[config.mk]
export PLATFORM = ihp-sg13g2
export DESIGN_NAME = abs_cmd_ctrl
export DESIGN_NICKNAME = d
export VERILOG_FILES = /design/src/rtl/abs_cmd_ctrl.sv
export SDC_FILE = /design/constraint.sdc
export NUM_CORES = 1
export LEC_CHECK = 0
export BUFFER_PORTS_ARGS = -buffer_cell sg13g2_buf_2
export CAP_MARGIN = 15
export CORE_ASPECT_RATIO = 0.6
export CORE_MARGIN = 35
export CORE_UTILIZATION = 51
export CTS_CLUSTER_DIAMETER = 120
export DETAILED_ROUTE_END_ITERATION = 6
export PLACE_DENSITY_LB_ADDON = 0.05
export SLEW_MARGIN = 20
export SYNTH_ARGS = -nofsm -noshare
export SYNTH_HDL_FRONTEND = slang
export SYNTH_SLANG_ARGS = --single-unit
[constraint.sdc]
create_clock -name sys_clk -period 4.1 [get_ports sys_clk]
set_clock_uncertainty 0.15 [all_clocks]
set_input_delay 0.615 -clock sys_clk [delete_from_list [all_inputs] [get_ports sys_clk]]
set_output_delay 0.615 -clock sys_clk [all_outputs]
set_load 0.01 [all_outputs]
[src/rtl/abs_cmd_ctrl.sv]
// abs_cmd_ctrl: Debug Module abstract command sequencer.
// Validates a command written by the debugger, issues one access on the
// CSR/GPR port, tracks busy/cmderr for abstractcs and returns read data to data0.

`ifndef DM_REG_WIDTH
`define DM_REG_WIDTH 32
`endif
`ifndef DATA_WIDTH
`define DATA_WIDTH 32
`endif
`ifndef CMD_REGNO_SIZE
`define CMD_REGNO_SIZE 16
`endif
`ifndef CMD_CMDTYPE_RANGE
`define CMD_CMDTYPE_RANGE 31:24
`endif
`ifndef CMD_AARSIZE_RANGE
`define CMD_AARSIZE_RANGE 22:20
`endif
`ifndef CMD_POSTEXEC_RANGE
`define CMD_POSTEXEC_RANGE 18
`endif
`ifndef CMD_TRANSFER_RANGE
`define CMD_TRANSFER_RANGE 17
`endif
`ifndef CMD_WRITE_RANGE
`define CMD_WRITE_RANGE 16
`endif
`ifndef CMD_REGNO_RANGE
`define CMD_REGNO_RANGE 15:0
`endif

module abs_cmd_ctrl #(
    parameter int unsigned TIMEOUT = 16
) (
    input  logic                       sys_clk,
    input  logic                       sys_rstn,
    input  logic [`DM_REG_WIDTH-1:0]   command,
    input  logic                       cmd_update,
    input  logic [`DM_REG_WIDTH-1:0]   data0,
    input  logic                       hart_halted,
    input  logic [2:0]                 cmderr_w1c,
    output logic                       busy,
    output logic [2:0]                 cmderr,
    output logic                       access_req,
    output logic                       wr1_rd0,
    output logic [`CMD_REGNO_SIZE-1:0] regno,
    output logic [`DATA_WIDTH-1:0]     write_data,
    input  logic                       access_ack,
    input  logic [`DATA_WIDTH-1:0]     read_data,
    output logic                       data0_wr_en,
    output logic [`DATA_WIDTH-1:0]     data0_wr_data
);

    localparam int unsigned TW = (TIMEOUT > 2) ? $clog2(TIMEOUT) : 1;
    localparam logic [TW-1:0] TMAX = TW'(TIMEOUT - 1);

    localparam logic [2:0] ERR_BUSY       = 3'd1;
    localparam logic [2:0] ERR_NOTSUP     = 3'd2;
    localparam logic [2:0] ERR_EXCEPTION  = 3'd3;
    localparam logic [2:0] ERR_HALTRESUME = 3'd4;

    typedef enum logic [1:0] {
        S_IDLE  = 2'd0,
        S_ISSUE = 2'd1,
        S_WAIT  = 2'd2
    } state_e;

    // Access parameters captured at accept and held until the next accept.
    typedef struct packed {
        logic                       wr;
        logic [`CMD_REGNO_SIZE-1:0] regno;
        logic [`DATA_WIDTH-1:0]     data;
    } acc_req_t;

    state_e             state_q, state_d;
    acc_req_t           req_q, req_d;
    logic [TW-1:0]      timer_q, timer_d;
    logic [2:0]         cmderr_q, cmderr_d;
    logic               d0_en_q, d0_en_d;
    logic [`DATA_WIDTH-1:0] d0_data_q, d0_data_d;

    logic               err_set;
    logic [2:0]         err_val;
    logic               rd_done;
    logic               cmd_notsup;
    logic               unused_cmd_bits;

    // Fields this sequencer does not act on (aarpostincrement, reserved).
    assign unused_cmd_bits = &{1'b0, command[23], command[19]};

    // Anything other than a 32-bit access-register command without postexec.
    assign cmd_notsup = (command[`CMD_CMDTYPE_RANGE] != '0) ||
                        (command[`CMD_AARSIZE_RANGE] != 3'd2) ||
                        command[`CMD_POSTEXEC_RANGE];

    // Next-state, error and data0-return logic.
    always_comb begin
        state_d   = state_q;
        req_d     = req_q;
        timer_d   = timer_q;
        err_set   = 1'b0;
        err_val   = 3'd0;
        rd_done   = 1'b0;

        // A command written while one is running is dropped and flagged.
        if (state_q != S_IDLE && cmd_update && cmderr_q == 3'd0) begin
            err_set = 1'b1;
            err_val = ERR_BUSY;
        end

        case (state_q)
            S_IDLE: begin
                // A pending error blocks new commands until software clears it.
                if (cmd_update && cmderr_q == 3'd0) begin
                    if (cmd_notsup) begin
                        err_set = 1'b1;
                        err_val = ERR_NOTSUP;
                    end else if (!hart_halted) begin
                        err_set = 1'b1;
                        err_val = ERR_HALTRESUME;
                    end else if (command[`CMD_TRANSFER_RANGE]) begin
                        req_d.wr    = command[`CMD_WRITE_RANGE];
                        req_d.regno = command[`CMD_REGNO_RANGE];
                        req_d.data  = data0[`DATA_WIDTH-1:0];
                        state_d     = S_ISSUE;
                    end
                end
            end
            S_ISSUE: begin
                timer_d = '0;
                if (access_ack) begin
                    state_d = S_IDLE;
                    rd_done = !req_q.wr;
                end else begin
                    state_d = S_WAIT;
                end
            end
            S_WAIT: begin
                if (access_ack) begin
                    state_d = S_IDLE;
                    rd_done = !req_q.wr;
                end else if (timer_q == TMAX) begin
                    state_d = S_IDLE;
                    err_set = 1'b1;
                    err_val = ERR_EXCEPTION;
                end else begin
                    timer_d = timer_q + 1'b1;
                end
            end
            default: begin
                state_d = S_IDLE;
            end
        endcase

        // Setting an error takes precedence over a simultaneous clear.
        cmderr_d  = err_set ? err_val : (cmderr_q & ~cmderr_w1c);
        d0_en_d   = rd_done;
        d0_data_d = rd_done ? read_data : d0_data_q;
    end

    // State and output registers.
    always_ff @(posedge sys_clk or negedge sys_rstn) begin
        if (!sys_rstn) begin
            state_q   <= S_IDLE;
            req_q     <= '0;
            timer_q   <= '0;
            cmderr_q  <= 3'd0;
            d0_en_q   <= 1'b0;
            d0_data_q <= '0;
        end else begin
            state_q   <= state_d;
            req_q     <= req_d;
            timer_q   <= timer_d;
            cmderr_q  <= cmderr_d;
            d0_en_q   <= d0_en_d;
            d0_data_q <= d0_data_d;
        end
    end

    assign busy          = (state_q != S_IDLE);
    assign access_req    = (state_q == S_ISSUE);
    assign cmderr        = cmderr_q;
    assign wr1_rd0       = req_q.wr;
    assign regno         = req_q.regno;
    assign write_data    = req_q.data;
    assign data0_wr_en   = d0_en_q;
    assign data0_wr_data = d0_data_q;

endmodule

[ihp-sg13g2_excerpts/config.mk]
# Some lines of ihp-sg13g2/config.mk
# A value set with ?= is a default, which the design's own settings replace.
export DONT_USE_CELLS += \
sg13g2_lgcp_1 \
sg13g2_sighold \
sg13g2_slgcp_1 \
sg13g2_dfrbp_2
export IO_PLACER_V ?= Metal2
export IO_PLACER_H ?= Metal3
export CORE_MARGIN ?= 17.5
export PLACE_DENSITY ?= 0.65
export MIN_ROUTING_LAYER    ?= Metal2
export MAX_ROUTING_LAYER    ?= Metal5
[ihp-sg13g2_excerpts/tech.lef]
# Some lines of ihp-sg13g2/lef/sg13g2_tech.lef
LAYER Metal1
  TYPE ROUTING ;
  DIRECTION HORIZONTAL ;
  PITCH 0.42 ;
  WIDTH 0.16 ;
END Metal1
LAYER Metal2
  TYPE ROUTING ;
  DIRECTION VERTICAL ;
  PITCH 0.48 ;
  WIDTH 0.20 ;
END Metal2
LAYER Metal3
  TYPE ROUTING ;
  DIRECTION HORIZONTAL ;
  PITCH 0.42 ;
  WIDTH 0.20 ;
END Metal3
LAYER Metal4
  TYPE ROUTING ;
  DIRECTION VERTICAL ;
  PITCH 0.48 ;
  WIDTH 0.20 ;
END Metal4
LAYER Metal5
  TYPE ROUTING ;
  DIRECTION HORIZONTAL ;
  PITCH 0.42 ;
  WIDTH 0.20 ;
END Metal5
# Some lines of ihp-sg13g2/lef/sg13g2_stdcell.lef
SITE CoreSite
  CLASS CORE ;
  SIZE 0.48 BY 3.78 ;
END CoreSite
[ihp-sg13g2_excerpts/setRC.tcl]
# Some lines of ihp-sg13g2/setRC.tcl
# Resistance in kohm and capacitance in pF, per um of wire. Final timing uses extracted values instead.
set_layer_rc -layer Metal2 -resistance 2.53519E-03 -capacitance 1.69121E-04
set_layer_rc -layer Metal3 -resistance 1.54329E-03 -capacitance 1.82832E-04
set_layer_rc -layer Metal4 -resistance 6.31424E-04 -capacitance 1.66454E-04
set_layer_rc -layer Metal5 -resistance 6.84051E-04 -capacitance 8.57431E-05
set_wire_rc -signal -resistance 2.07259E-03 -capacitance 1.73072E-04
set_wire_rc -clock -resistance 2.48603E-03 -capacitance 1.44812E-04
[ihp-sg13g2_excerpts/cells.lib]
/* An excerpt, not the whole library; the values are those that the flow read. Cells: for some kinds
   of gate, the type with the most total area after synthesis (run 1). It also covers part of the
   worst setup path after synthesis (run 1). Delay tables are given for some arcs of that path.
   Where several tables fit an arc's edges, the slowest sets its delay; tables that set no delay on
   this path are left out. Further tables are examples, with their first few index points only.
   Everything else is left out. */
/* ihp-sg13g2/lib/sg13g2_stdcell_typ_1p20V_25C.lib */
library (sg13g2_stdcell_typ_1p20V_25C) {
  delay_model : table_lookup;
  capacitive_load_unit (1,pf);
  leakage_power_unit : "1pW";
  time_unit : "1ns";
  voltage_unit : "1V";
  nom_temperature : 25;
  nom_voltage : 1.2;
  operating_conditions (sg13g2_stdcell_typ_1p20V_25C) {
    process : 1;
    temperature : 25;
    voltage : 1.2;
  }
  lu_table_template (TIMING_DELAY_7x7ds1) {
    variable_1 : input_net_transition;
    variable_2 : total_output_net_capacitance;
  }
  power_lut_template (passive_POWER_7x1ds1) {
    variable_1 : input_transition_time;
  }
  cell (sg13g2_dfrbpq_1) {
    area : 48.9888;
    cell_leakage_power : 510.516;
    pin (Q) {
      direction : "output";
      function : "IQ";
      max_capacitance : 0.3;
    }
    pin (CLK) {
      direction : "input";
      capacitance : 0.00276968;
      internal_power () {
        rise_power (passive_POWER_7x1ds1) {
          index_1 ("0.0186, 0.0966");
          values ( \
            "0.0110468, 0.0106605" \
          );
        }
      }
    }
    pin (D) {
      direction : "input";
      capacitance : 0.00141962;
    }
    pin (RESET_B) {
      direction : "input";
      capacitance : 0.00508666;
    }
    ff (IQ,IQN) {
      clear : "RESET_B'";
      clocked_on : "CLK";
      next_state : "D";
    }
  }
  cell (sg13g2_inv_1) {
    area : 5.4432;
    cell_leakage_power : 63.0032;
    pin (Y) {
      direction : "output";
      function : "!(A)";
      max_capacitance : 0.3;
    }
    pin (A) {
      direction : "input";
      capacitance : 0.00286745;
    }
  }
  cell (sg13g2_mux2_1) {
    area : 18.144;
    cell_leakage_power : 246.339;
    pin (X) {
      direction : "output";
      function : "(!S*A0)+(S*A1)";
      max_capacitance : 0.3;
      timing () {
        related_pin : "S";
        timing_sense : negative_unate;
        timing_type : combinational;
        when : "(A0 * !A1)";
        cell_fall (TIMING_DELAY_7x7ds1) {
          index_1 ("0.0186, 0.0966, 0.174, 0.3294, 0.6408, 1.263, 2.5074");
          index_2 ("0.001, 0.0234, 0.039, 0.0648, 0.108, 0.18, 0.3");
          values ( \
            "0.138607, 0.204684, 0.240811, 0.299048, 0.395457, 0.555442, 0.821987", \
            "0.171992, 0.237997, 0.274246, 0.332492, 0.428918, 0.58914, 0.855724", \
            "0.193266, 0.259153, 0.295551, 0.353757, 0.450214, 0.610351, 0.876965", \
            "0.223782, 0.289763, 0.326061, 0.384371, 0.480781, 0.640974, 0.90745", \
            "0.268417, 0.334422, 0.370815, 0.429111, 0.525507, 0.685743, 0.952196", \
            "0.330238, 0.396961, 0.433315, 0.491585, 0.588106, 0.748273, 1.01484", \
            "0.412935, 0.481315, 0.517845, 0.576458, 0.672935, 0.833431, 1.0999" \
          );
        }
      }
    }
    pin (A0) {
      direction : "input";
      capacitance : 0.00278055;
    }
    pin (A1) {
      direction : "input";
      capacitance : 0.00288461;
    }
    pin (S) {
      direction : "input";
      capacitance : 0.00505031;
    }
  }
  cell (sg13g2_nand4_1) {
    area : 10.8864;
    pin (Y) {
      direction : "output";
      function : "!(A*B*C*D)";
      max_capacitance : 0.3;
      timing () {
        related_pin : "B";
        timing_sense : negative_unate;
        timing_type : combinational;
        cell_fall (TIMING_DELAY_7x7ds1) {
          index_1 ("0.0186, 0.0966, 0.174, 0.3294, 0.6408, 1.263, 2.5074");
          index_2 ("0.001, 0.0234, 0.039, 0.0648, 0.108, 0.18, 0.3");
          values ( \
            "0.0712232, 0.249198, 0.371532, 0.573904, 0.912287, 1.4768, 2.41725", \
            "0.0971045, 0.281225, 0.404159, 0.607289, 0.945852, 1.51009, 2.45048", \
            "0.115536, 0.311595, 0.435433, 0.638403, 0.97753, 1.54208, 2.48256", \
            "0.142168, 0.366828, 0.495835, 0.701153, 1.0408, 1.60588, 2.54714", \
            "0.179651, 0.458491, 0.602686, 0.821321, 1.16821, 1.73442, 2.67545", \
            "0.235331, 0.597597, 0.774187, 1.02576, 1.4034, 1.98936, 2.93715", \
            "0.322433, 0.80121, 1.02814, 1.34115, 1.78887, 2.44142, 3.4374" \
          );
        }
      }
    }
    pin (A) {
      direction : "input";
      capacitance : 0.00287103;
    }
    pin (B) {
      direction : "input";
      capacitance : 0.00301034;
    }
    pin (C) {
      direction : "input";
      capacitance : 0.00302907;
    }
    pin (D) {
      direction : "input";
      capacitance : 0.00299934;
    }
  }
  cell (sg13g2_nor2_1) {
    area : 7.2576;
    cell_leakage_power : 82.9235;
    pin (Y) {
      direction : "output";
      function : "!(A+B)";
      max_capacitance : 0.3;
    }
    pin (A) {
      direction : "input";
      capacitance : 0.00304068;
    }
    pin (B) {
      direction : "input";
      capacitance : 0.00291906;
    }
  }
  cell (sg13g2_nor4_1) {
    area : 10.8864;
    pin (Y) {
      direction : "output";
      function : "!(A+B+C+D)";
      max_capacitance : 0.3;
      timing () {
        related_pin : "A";
        timing_sense : negative_unate;
        timing_type : combinational;
        cell_rise (TIMING_DELAY_7x7ds1) {
          index_1 ("0.0186, 0.0966, 0.174, 0.3294, 0.6408, 1.263, 2.5074");
          index_2 ("0.001, 0.0234, 0.039, 0.0648, 0.108, 0.18, 0.3");
          values ( \
            "0.11587, 0.382602, 0.56597, 0.868755, 1.37557, 2.22015, 3.62772", \
            "0.141161, 0.408673, 0.592505, 0.895954, 1.40331, 2.24826, 3.6561", \
            "0.158012, 0.427982, 0.612178, 0.915749, 1.42368, 2.26837, 3.67606", \
            "0.18102, 0.462158, 0.646941, 0.950795, 1.46273, 2.30383, 3.71338", \
            "0.208862, 0.519243, 0.710474, 1.01744, 1.52613, 2.37165, 3.78028", \
            "0.236476, 0.607658, 0.814623, 1.13724, 1.65633, 2.50466, 3.91235", \
            "0.267911, 0.735866, 0.97832, 1.33281, 1.88841, 2.76148, 4.1777" \
          );
        }
      }
    }
    pin (A) {
      direction : "input";
      capacitance : 0.00298675;
    }
    pin (B) {
      direction : "input";
      capacitance : 0.003003;
    }
    pin (C) {
      direction : "input";
      capacitance : 0.00297233;
    }
    pin (D) {
      direction : "input";
      capacitance : 0.00283259;
    }
  }
  cell (sg13g2_o21ai_1) {
    area : 9.072;
    cell_leakage_power : 126.64;
    pin (Y) {
      direction : "output";
      function : "!((A1+A2)*B1)";
      max_capacitance : 0.3;
    }
    pin (A1) {
      direction : "input";
      capacitance : 0.00337155;
    }
    pin (A2) {
      direction : "input";
      capacitance : 0.0033406;
    }
    pin (B1) {
      direction : "input";
      capacitance : 0.00320963;
    }
  }
}
The excerpt's cells in the synthesized netlist (run 1)
Cells by type: dfrbpq_1 (count 91, area of all instances 4458.0 µm²); mux2_1 (count 81, area of all instances 1469.7 µm²); nor2_1 (count 9, area of all instances 65.3 µm²); o21ai_1 (count 5, area of all instances 45.4 µm²); inv_1 (count 7, area of all instances 38.1 µm²); nor4_1 (count 2, area of all instances 21.8 µm²); nand4_1 (count 1, area of all instances 10.9 µm²); other types (16) (count 38, area of all instances 386.4 µm²); all cells (count 234, area of all instances 6495.4 µm²).

Cell delays on the worst setup path before layout (run 1)
Ideal clock, no wire load.

Path kind: in2reg. Input arrival: 0.6150 ns.

Arcs: nor4_1 (arc A -> Y, edge in and out fall -> rise, input slew 0.0000 ns, fanout 1, load capacitance 0.0031 pF, arc delay 0.1349 ns, arrival at the output 0.7499 ns); nand4_1 (arc B -> Y, edge in and out rise -> fall, input slew 0.1146 ns, fanout 4, load capacitance 0.0144 pF, arc delay 0.2134 ns, arrival at the output 0.9633 ns); nor3_2 (arc B -> Y, edge in and out fall -> rise, input slew 0.1976 ns, fanout 4, load capacitance 0.0118 pF, arc delay 0.1600 ns, arrival at the output 1.1233 ns); buf_4 (arc A -> X, edge in and out rise -> rise, input slew 0.1273 ns, fanout 10, load capacitance 0.0546 pF, arc delay 0.1693 ns, arrival at the output 1.2926 ns); buf_8 (arc A -> X, edge in and out rise -> rise, input slew 0.0728 ns, fanout 10, load capacitance 0.0510 pF, arc delay 0.1019 ns, arrival at the output 1.3945 ns); mux2_1 (arc S -> X, edge in and out rise -> fall, input slew 0.0406 ns, fanout 1, load capacitance 0.0014 pF, arc delay 0.1493 ns, arrival at the output 1.5438 ns).

Data arrival time: 1.5438 ns. Required time: 3.8282 ns. Slack: 2.2844 ns.

==> impl_metrics.toml, run 1 <==
[timing]
tightest_slew_ns = 0.309
rsz0062_at_grt = "false"
slew_viol_final = 0
post-route-period-util_pct = 52.4
hold_violations = 0
fmax_mhz = 465
drv_fanout = 1
fin_crit_ns = 2.15
setup_viol = 0
slew_headroom_pct = 87.7
setup_tns_ns = 0

[logic_synthesis]
syn_inst = 234
synth-seq-cells = 91
synthTopCellsByCount = "dfrbpq_1, mux2_1, nor2_1"
synth-simple-area-share_pct = 4.83
synth_ff_type = "dfrbpq_1"
synth-compound-area-share_pct = 1.98
synth_seq_area_share_pct = 68.6
syn_avg_cell_area_um2 = 27.8
netlist_top_cells_area = "dfrbpq_1, mux2_1, nor2_1"
synth_mux_area_share_pct = 22.6
ys_types = 23
yosysWarnings = 1
synth_area_mm2 = 0.00650
synth_comb_area_leader = "multiplexers"
synth-xor-area-share_pct = 0
yosys.area.top_type_share_pct = 68.6
synth.most_common_cell = "dfrbpq_1"
mappedNetlistNets = 338
synth_top_area_cell = "dfrbpq_1"

[pwr]
p_sw_w = 0.000324
p_per_area_mw_per_mm2 = 244
p_comb_share_pct = 5.2
power_frac_clock_pct = 38.2
sequentialPowerShare_pct = 56.6
swShare_pct = 14.6
finalPower_w = 0.00221
ir_worst_vdd_uv = 1690
intPower_w = 0.00189
leakage_nw = 270

[clock_network]
htreeDepth = 4
clock_sinks = 91
cts_setup_buffers = 0
clk_pin_slew_ns = 0.03
cts_tree = "done"
clk_latency_ns = 0.29
cts_hold_buf = 0
numCtsBuffers = 17
max-clock-path-buffers = 2
cts_resized = 0
cts-root-buf = "buf_8"

[critical_path]
r2r-start = "state_q[1]"
reg2reg_slack_ns = 2.21
cp.required_ns = 4.12
crit_fanout = 8
critPathKind = "in -> reg"
critical_path.cell_chain = "buf_2 -> nor4_1 -> nand4_1 -> nor3_2 -> buf_1 -> buf_1 -> mux2_1"
critPathSlowestCell = "nor3_2"
endpoint_kind = "flip-flop"
path_common_cell = "buf_1"
r2r.worst_path.cells = 6
reg2reg_to = "write_data[17]"
arrival_ns = 2.17
worst-path-buf-inv = 3
startpoint = "command[25]"
crit_path_max_incr_delay_ns = 0.33
critPathLaunchType = "input port"
cp_top_family = "simple AND/OR/NAND/NOR gates"

[grt]
grt_overflow = 0
grt_pass1_wl_mm = 23.2
grt_usage_pct = 6.60
antenna_found_initial = 0
grt_pass1_vias = 2856
grt_max_degree = 17

[layout]
fillCellCount = 477
final_util_pct = 75.0
drive_above_1_share_pct = 44.9
antennaDiodeCount = 0
area_delta_synth_final_pct = 39.7
finalNetCount = 562
postLayoutCellArea_mm2 = 0.00907
final_cells = 461

[placement]
io_buffers = 188
placed_area_mm2 = 0.00830
dp.cells = 439
dp_hpwl_mm = 14.8
place_congestion = 0.610

[detailed_routing]
drt_iter0_drc = 108
viasPerCell = 5.49
wirelength_mm = 17.3
via_count = 2531
routedWlPerCell_um = 37.6
drcViolationCount = 0
dr.pass1.iters = 4
final_antenna_net_count = 0

[floorplanning]
well_tap_count = 0
initial_core_util_pct = 53.7
die-area_mm2 = 0.0340
rows = 22
fp.dieH_um = 157
io-pin-count = 191
core-area_mm2 = 0.0121
die_width_um = 216

[worst_hold_path]
worstHoldStart = "cmderr[0]"
hold_class = "reg -> reg"
min_path_cells = 2
holdPathEnd = "cmderr[0]"

[status]
outcome = "finished with violations"
violations = "max-fanout violations"

[flow_run]
maxCapViolations = 0
## kinds of logic (layout without fill, tap and decap cells)
family	after synthesis	in the layout
buf+inv	15	242
simple gates	34	34
mux	81	81
compound gates	13	13
flops	91	91
## worst register-to-register path: stages, from the launching register on
cell      delay [ns]
dfrbpq_1        0.23
nor2_1          0.15
nand3_1         0.21
nor3_2          0.31
buf_1           0.28
buf_1           0.24
mux2_1          0.21
## power groups by stage
stage	clock network [W]	logic, W	registers (W)
2_1_floorplan	0	0.0000223	0.00127
3_3_place_gp	0	0.000114	0.00126
3_5_place_dp	0	0.000116	0.00126
4_1_cts	0.000860	0.000117	0.00125
5_1_grt	0.000886	0.000123	0.00126
6_report	0.000847	0.000115	0.00125
## how the worst max path moves through the flow
stage	cells past startpoint	to	slack, ns
floorplan	6	regno[10]	2.28
global placement	7	write_data[19]	1.68
detailed placement	7	write_data[17]	1.63
CTS	7	write_data[17]	1.95
global route	7	write_data[17]	1.82
finish	7	write_data[17]	1.95
## metal layers
metal   wire length (um)  GRT usage (%)  up-vias
Metal1                 -              -     1357
Metal2              8570           14.8     1161
Metal3              8590           11.9       13
Metal4               155              0        0
Metal5                 0              0        -
## state kept, by name (all words and copies together) (netlist names)
register       count
data0_wr_data     32
write_data        32
regno             16
timer_q            4
cmderr             3
state_q            2
data0_wr_en        1
wr1_rd0            1
## cells in the final DEF (no fill, tap or decap), types with 2 or more instances in the layout
master | netlist | layout
nor4_1 | 2 | 2
nand2b_1 | 2 | 2
nor3_2 | 2 | 2
mux2_1 | 81 | 81
buf_1 | 3 | 25
nand2_1 | 3 | 3
nand3_1 | 2 | 2
nor3_1 | 3 | 3
nor2b_1 | 5 | 5
buf_2 | 3 | 188
o21ai_1 | 5 | 5
a21oi_1 | 4 | 4
nor2_1 | 9 | 9
buf_16 | 0 | 16
dfrbpq_1 | 91 | 91
inv_1 | 7 | 12
a22oi_1 | 3 | 3
and3_1 | 2 | 2
or2_1 | 2 | 2
## per-stage QoR
stage / hold WS, ns / setup slack [ns]
CTS: 0.156 / 1.95
global route: 0.173 / 1.82
finish: 0.157 / 1.95
detailed placement: 0.148 / 1.63
global placement: 0.141 / 1.68
floorplan: 0.145 / 2.28
## layout make-up
class	count	area [um2]	share of cell area, %
Timing Repair Buffer	213	1890	20.8
Sequential cell	91	4460	49.1
Clock buffer	17	749	8.26
Clock inverter	5	27.2	0.300
Multi-Input combinational cell	128	1910	21.1
Inverter	7	38.1	0.420
(Power assumes the default switching activity.)
==> inputs of run 2 (changes only) <==
Settings changed: CORE_UTILIZATION 51 to 42.
Clock period 4.1 ns to 1.8 ns, I/O delays scaled along.
==> run 2 against run 1 <==
Net effect:
- the flow still finishes with violations (max-fanout violations)
- non-clock buffer count up 51
- routed wire length up 11%
- sequential power up 130%
- sequential share of layout area down 4.1 points
- setup slack worse by 1.6 ns
- clock power up 130%
- total power up 130%
- core utilization down 6.9 points
- combinational power rose to 2.8 times the previous value
==> impl_metrics.toml, run 2 (synthesized netlist as in run 1, its figures left out) <==
[detailed_routing]
routedWlPerCell_um = 37.6
dr.pass1.iters = 4
final_antenna_net_count = 0
via_count = 2801
drt_iter0_drc = 177
wirelength_mm = 19.3
viasPerCell = 5.47
drcViolationCount = 0

[status]
outcome = "finished with violations"
violations = "max-fanout violations"

[critical_path]
critical_path.cell_chain = "nor2_1 -> nand3_1 -> nor3_2 -> buf_2 -> buf_4 -> mux2_1"
critPathLaunchType = "flip-flop"
cp.required_ns = 1.83
reg2reg_slack_ns = 0.35
startpoint = "state_q[1]"
endpoint_kind = "flip-flop"
crit_path_max_incr_delay_ns = 0.23
r2r-start = "state_q[1]"
crit_fanout = 8
critPathSlowestCell = "dfrbpq_1"
arrival_ns = 1.48
critPathKind = "reg -> reg"

[timing]
rsz0062_at_grt = "false"
tightest_slew_ns = 0.232
post-route-period-util_pct = 80.6
setup_viol = 0
hold_violations = 0
fin_crit_ns = 1.45
slew_headroom_pct = 90.7
fmax_mhz = 689
slew_viol_final = 0
drv_fanout = 1
setup_tns_ns = 0

[clock_network]
cts_setup_buffers = 0
cts-root-buf = "buf_8"
htreeDepth = 4
clk_latency_ns = 0.29
max-clock-path-buffers = 2
numCtsBuffers = 17
clock_sinks = 91
cts_tree = "done"
cts_resized = 0
clk_pin_slew_ns = 0.03

[layout]
area_delta_synth_final_pct = 52.5
finalNetCount = 613
antennaDiodeCount = 0
drive_above_1_share_pct = 42.6
final_cell_mix = "buf_2, dfrbpq_1, mux2_1"
mostFrequentLayoutCell = "buf_2"

[floorplanning]
fp.dieH_um = 166
well_tap_count = 0
core-area_mm2 = 0.0145
initial_core_util_pct = 44.7
io-pin-count = 191
die_width_um = 231
rows = 24
die-area_mm2 = 0.0383

[pwr]
ir_worst_vdd_uv = 4090
p_per_area_mw_per_mm2 = 517
finalPower_w = 0.00512
leakage_nw = 383

[grt]
grt_usage_pct = 6.43
antenna_found_initial = 0
grt_pass1_vias = 3188
grt_max_degree = 17
grt_pass1_wl_mm = 26.5
grt_overflow = 0

[worst_hold_path]
worstHoldStart = "data0[10]"
hold_class = "in -> reg"

[placement]
dp_hpwl_mm = 15.5
io_buffers = 188
place_congestion = 0.618

[flow_run]
maxCapViolations = 0
[run 2: cell types whose count changed in the layout (fill, tap and decap cells not counted), sizes merged]
cell         previous run  this run
buf                   230       239
dlygate4sd3             0        42
[run 2: critical path, delay by kind of cell, from the launching register on]
kind | cells | cell delay (ns)
buf+inv | 2 | 0.35
simple gates | 3 | 0.44
mux | 1 | 0.17
flops | 1 | 0.23
[run 2: what timing repair did]
action                                  CTS  global route
hold buffers                             26            16
endpoints found under the hold margin    26            16
endpoints found under the setup margin    0             0
[run 2: per-layer routing]
layer	vias to the layer above	part of all wire, %	GRT usage, %	wire, um
Metal5	-	0	0	0
Metal4	0	1.2	0	226
Metal3	30	47	11.2	9030
Metal2	1316	52	14.9	10000
Metal1	1455	-	-	-
[run 2: cell type report]
cell class | count | area, um2
fill | 646 | 4640
sequential | 91 | 4460
timing repair buffer | 264 | 2720
multi-input combinational | 128 | 1910
clock buffer | 17 | 749
inverter | 7 | 38.1
clock inverter | 5 | 27.2
[run 2: report_power, final]
| part | total, W | internal (W) | switching, W |
|---|---|---|---|
| clock | 0.00194 | 0.00134 | 0.000603 |
| sequential | 0.00286 | 0.00283 | 0.0000280 |
| combinational | 0.000326 | 0.000195 | 0.000132 |
[run 2: worst paths after layout]
check | endpoint | cells past startpoint
max in group asynchronous | write_data[11] | 3
worst max register to register | write_data[13] | 6
worst min-delay path | write_data[10] | 2
worst min register to register | regno[13] | 1
worst max-delay path | write_data[13] | 6
min in group asynchronous | cmderr[2] | 1
[run 2: per-stage QoR]
step / area [um2] / setup slack (ns) / utilization (%) / std cells / hold WS (ns)
5_1_grt: 9900 / 0.240 / 68.1 / 512 / 0.0000873
2_1_floorplan: 6500 / 0.329 / - / 234 / 0.145
6_report: 9900 / 0.349 / 68.1 / 512 / 0.0134
3_3_place_gp: 8440 / 0.188 / 58.0 / 448 / 0.142
4_1_cts: 9640 / 0.346 / 66.3 / 496 / 0.000421
3_5_place_dp: 8440 / 0.157 / 58.0 / 448 / 0.159
==> inputs of run 3 (changes only) <==
Settings changed: CORE_UTILIZATION 42 to 47.
Clock period 1.8 ns to 1.4 ns, I/O delays scaled along.
==> run 3 against run 2 <==
Net effect:
- the run still ends with max-fanout violations unresolved
- register-to-register slack got worse by 0.28 ns
- setup slack worse by 0.28 ns
- core utilization is 13 points higher
- final area up 8.6%
- critical path depth did not move
- combinational power is 56% higher
- count of clock-buffer cells in the layout stayed put
- non-clock buffer count is 54 higher
- largest cell class unchanged
- highest routed layer is now Metal5
==> impl_metrics.toml, run 3 (synthesized netlist as in run 1, its figures left out) <==
[timing]
layout_setup_ws_ns = 0.0670
rsz0062_at_grt = "true"
slew_viol_final = 0
post-route-period-util_pct = 95.2
fin_crit_ns = 1.33
hold_violations = 0
setup_tns_ns = 0
setup_viol = 0
drv_fanout = 1
slew_headroom_pct = 90.5
tightest_slew_ns = 0.238
fmax_mhz = 750
hold_ws_ns = 0.0462

[worst_hold_path]
hold_class = "in -> reg"
min_path_cells = 4

[detailed_routing]
drcViolationCount = 0
final_antenna_net_count = 0
viasPerCell = 5.51
dr.pass1.iters = 4
routedWlPerCell_um = 37.0
drt_iter0_drc = 178
via_count = 3120
wirelength_mm = 20.9

[clock_network]
numCtsBuffers = 17
clock_sinks = 91
cts_tree = "done"
htreeDepth = 4
clk_pin_slew_ns = 0.03
clk_latency_ns = 0.29
cts-root-buf = "buf_8"
max-clock-path-buffers = 2

[floorplanning]
well_tap_count = 0
io-pin-count = 191
die_width_um = 222
fp.dieH_um = 161
die-area_mm2 = 0.0357
rows = 23
core-area_mm2 = 0.0132
initial_core_util_pct = 49.3

[grt]
grt_pass1_wl_mm = 29.1
grt_pass1_vias = 3461
antenna_found_initial = 0
grt_overflow = 0
grt_max_degree = 17
grt_usage_pct = 7.61

[placement]
place_ws_ns = -0.159
io_buffers = 188
dp_hpwl_mm = 15.5
place_congestion = 0.604
dp.cells = 456

[layout]
final_cells = 566
drive_above_1_share_pct = 39.9
mostFrequentLayoutCell = "buf_2"
final_cell_mix = "buf_2, dfrbpq_1, dlygate4sd3_1"
area_delta_synth_final_pct = 65.5
finalNetCount = 667
fillCellCount = 431
final_util_pct = 81.5
antennaDiodeCount = 0

[critical_path]
critPathLaunchType = "flip-flop"
crit_fanout = 7
r2r.worst_path.cells = 6
endpoint_kind = "flip-flop"
critPathKind = "reg -> reg"
arrival_ns = 1.35
cp.required_ns = 1.42

[status]
outcome = "finished with violations"
violations = "max-fanout violations"

[flow_run]
maxCapViolations = 0

[pwr]
leakage_nw = 274
ir_worst_vdd_uv = 6640
p_per_area_mw_per_mm2 = 623
[run 3: cell types whose count changed in the layout (fill, tap and decap cells not counted), sizes merged]
cell,delta
dlygate4sd3,+45
buf,+9
[run 3: layout make-up]
type	count	area [um2]	share of cell area [%]
inverters	7	38.1	0.354
clock inverters	5	27.2	0.253
clock buffers	17	749	6.97
flip-flops and latches	91	4460	41.5
repair buffers	318	3560	33.1
multi-input cells	128	1920	17.9
[run 3: per-stage QoR]
| step | cell area (um2) | total power [W] |
|---|---|---|
| 2_1_floorplan | 6500 | 0.00379 |
| 3_3_place_gp | 8530 | 0.00404 |
| 3_5_place_dp | 8530 | 0.00404 |
| 4_1_cts | 10700 | 0.00670 |
| 5_1_grt | 10800 | 0.00685 |
| 6_report | 10800 | 0.00670 |
[run 3: worst max-delay path, stage by stage, from the launching register on]
cell      delay (ns)
dfrbpq_1        0.25
nor2b_2         0.16
nor2_1          0.06
nor3_2          0.12
buf_8           0.12
buf_2           0.15
mux2_1          0.21
[run 3: final timing paths]
check | slack [ns] | end | start
setup / recovery | 0.07 | data0_wr_data[14] | state_q[0]
hold / removal | 0.05 | cmderr[2] | cmderr_w1c[2]
setup reg to reg | 0.07 | data0_wr_data[14] | state_q[0]
hold reg to reg | 0.15 | cmderr[0] | cmderr[0]
max in group asynchronous | 0.26 | data0_wr_data[3] | sys_rstn
min in group asynchronous | 0.38 | cmderr[2] | sys_rstn
[run 3: per-layer routing]
layer | vias up | track usage, % | routed length, um
Metal1 | 1563 | - | -
Metal2 | 1519 | 18.5 | 11000
Metal3 | 36 | 12.5 | 9790
Metal4 | 2 | 0 | 117
Metal5 | - | 0 | 3
[run 3: power breakdown]
group | switching (W) | internal (W) | total, W
clock network | 0.000799 | 0.00172 | 0.00252
registers | 0.0000385 | 0.00364 | 0.00367
logic | 0.000191 | 0.000318 | 0.000509
[run 3: what timing repair did]
action,CTS,global route
hold buffers,87,0
pin swaps,0,1
endpoints found under the setup margin,15,28
hold endpoints to repair,87,0
resized for setup,1,3
gates cloned,0,0
setup buffers,0,1
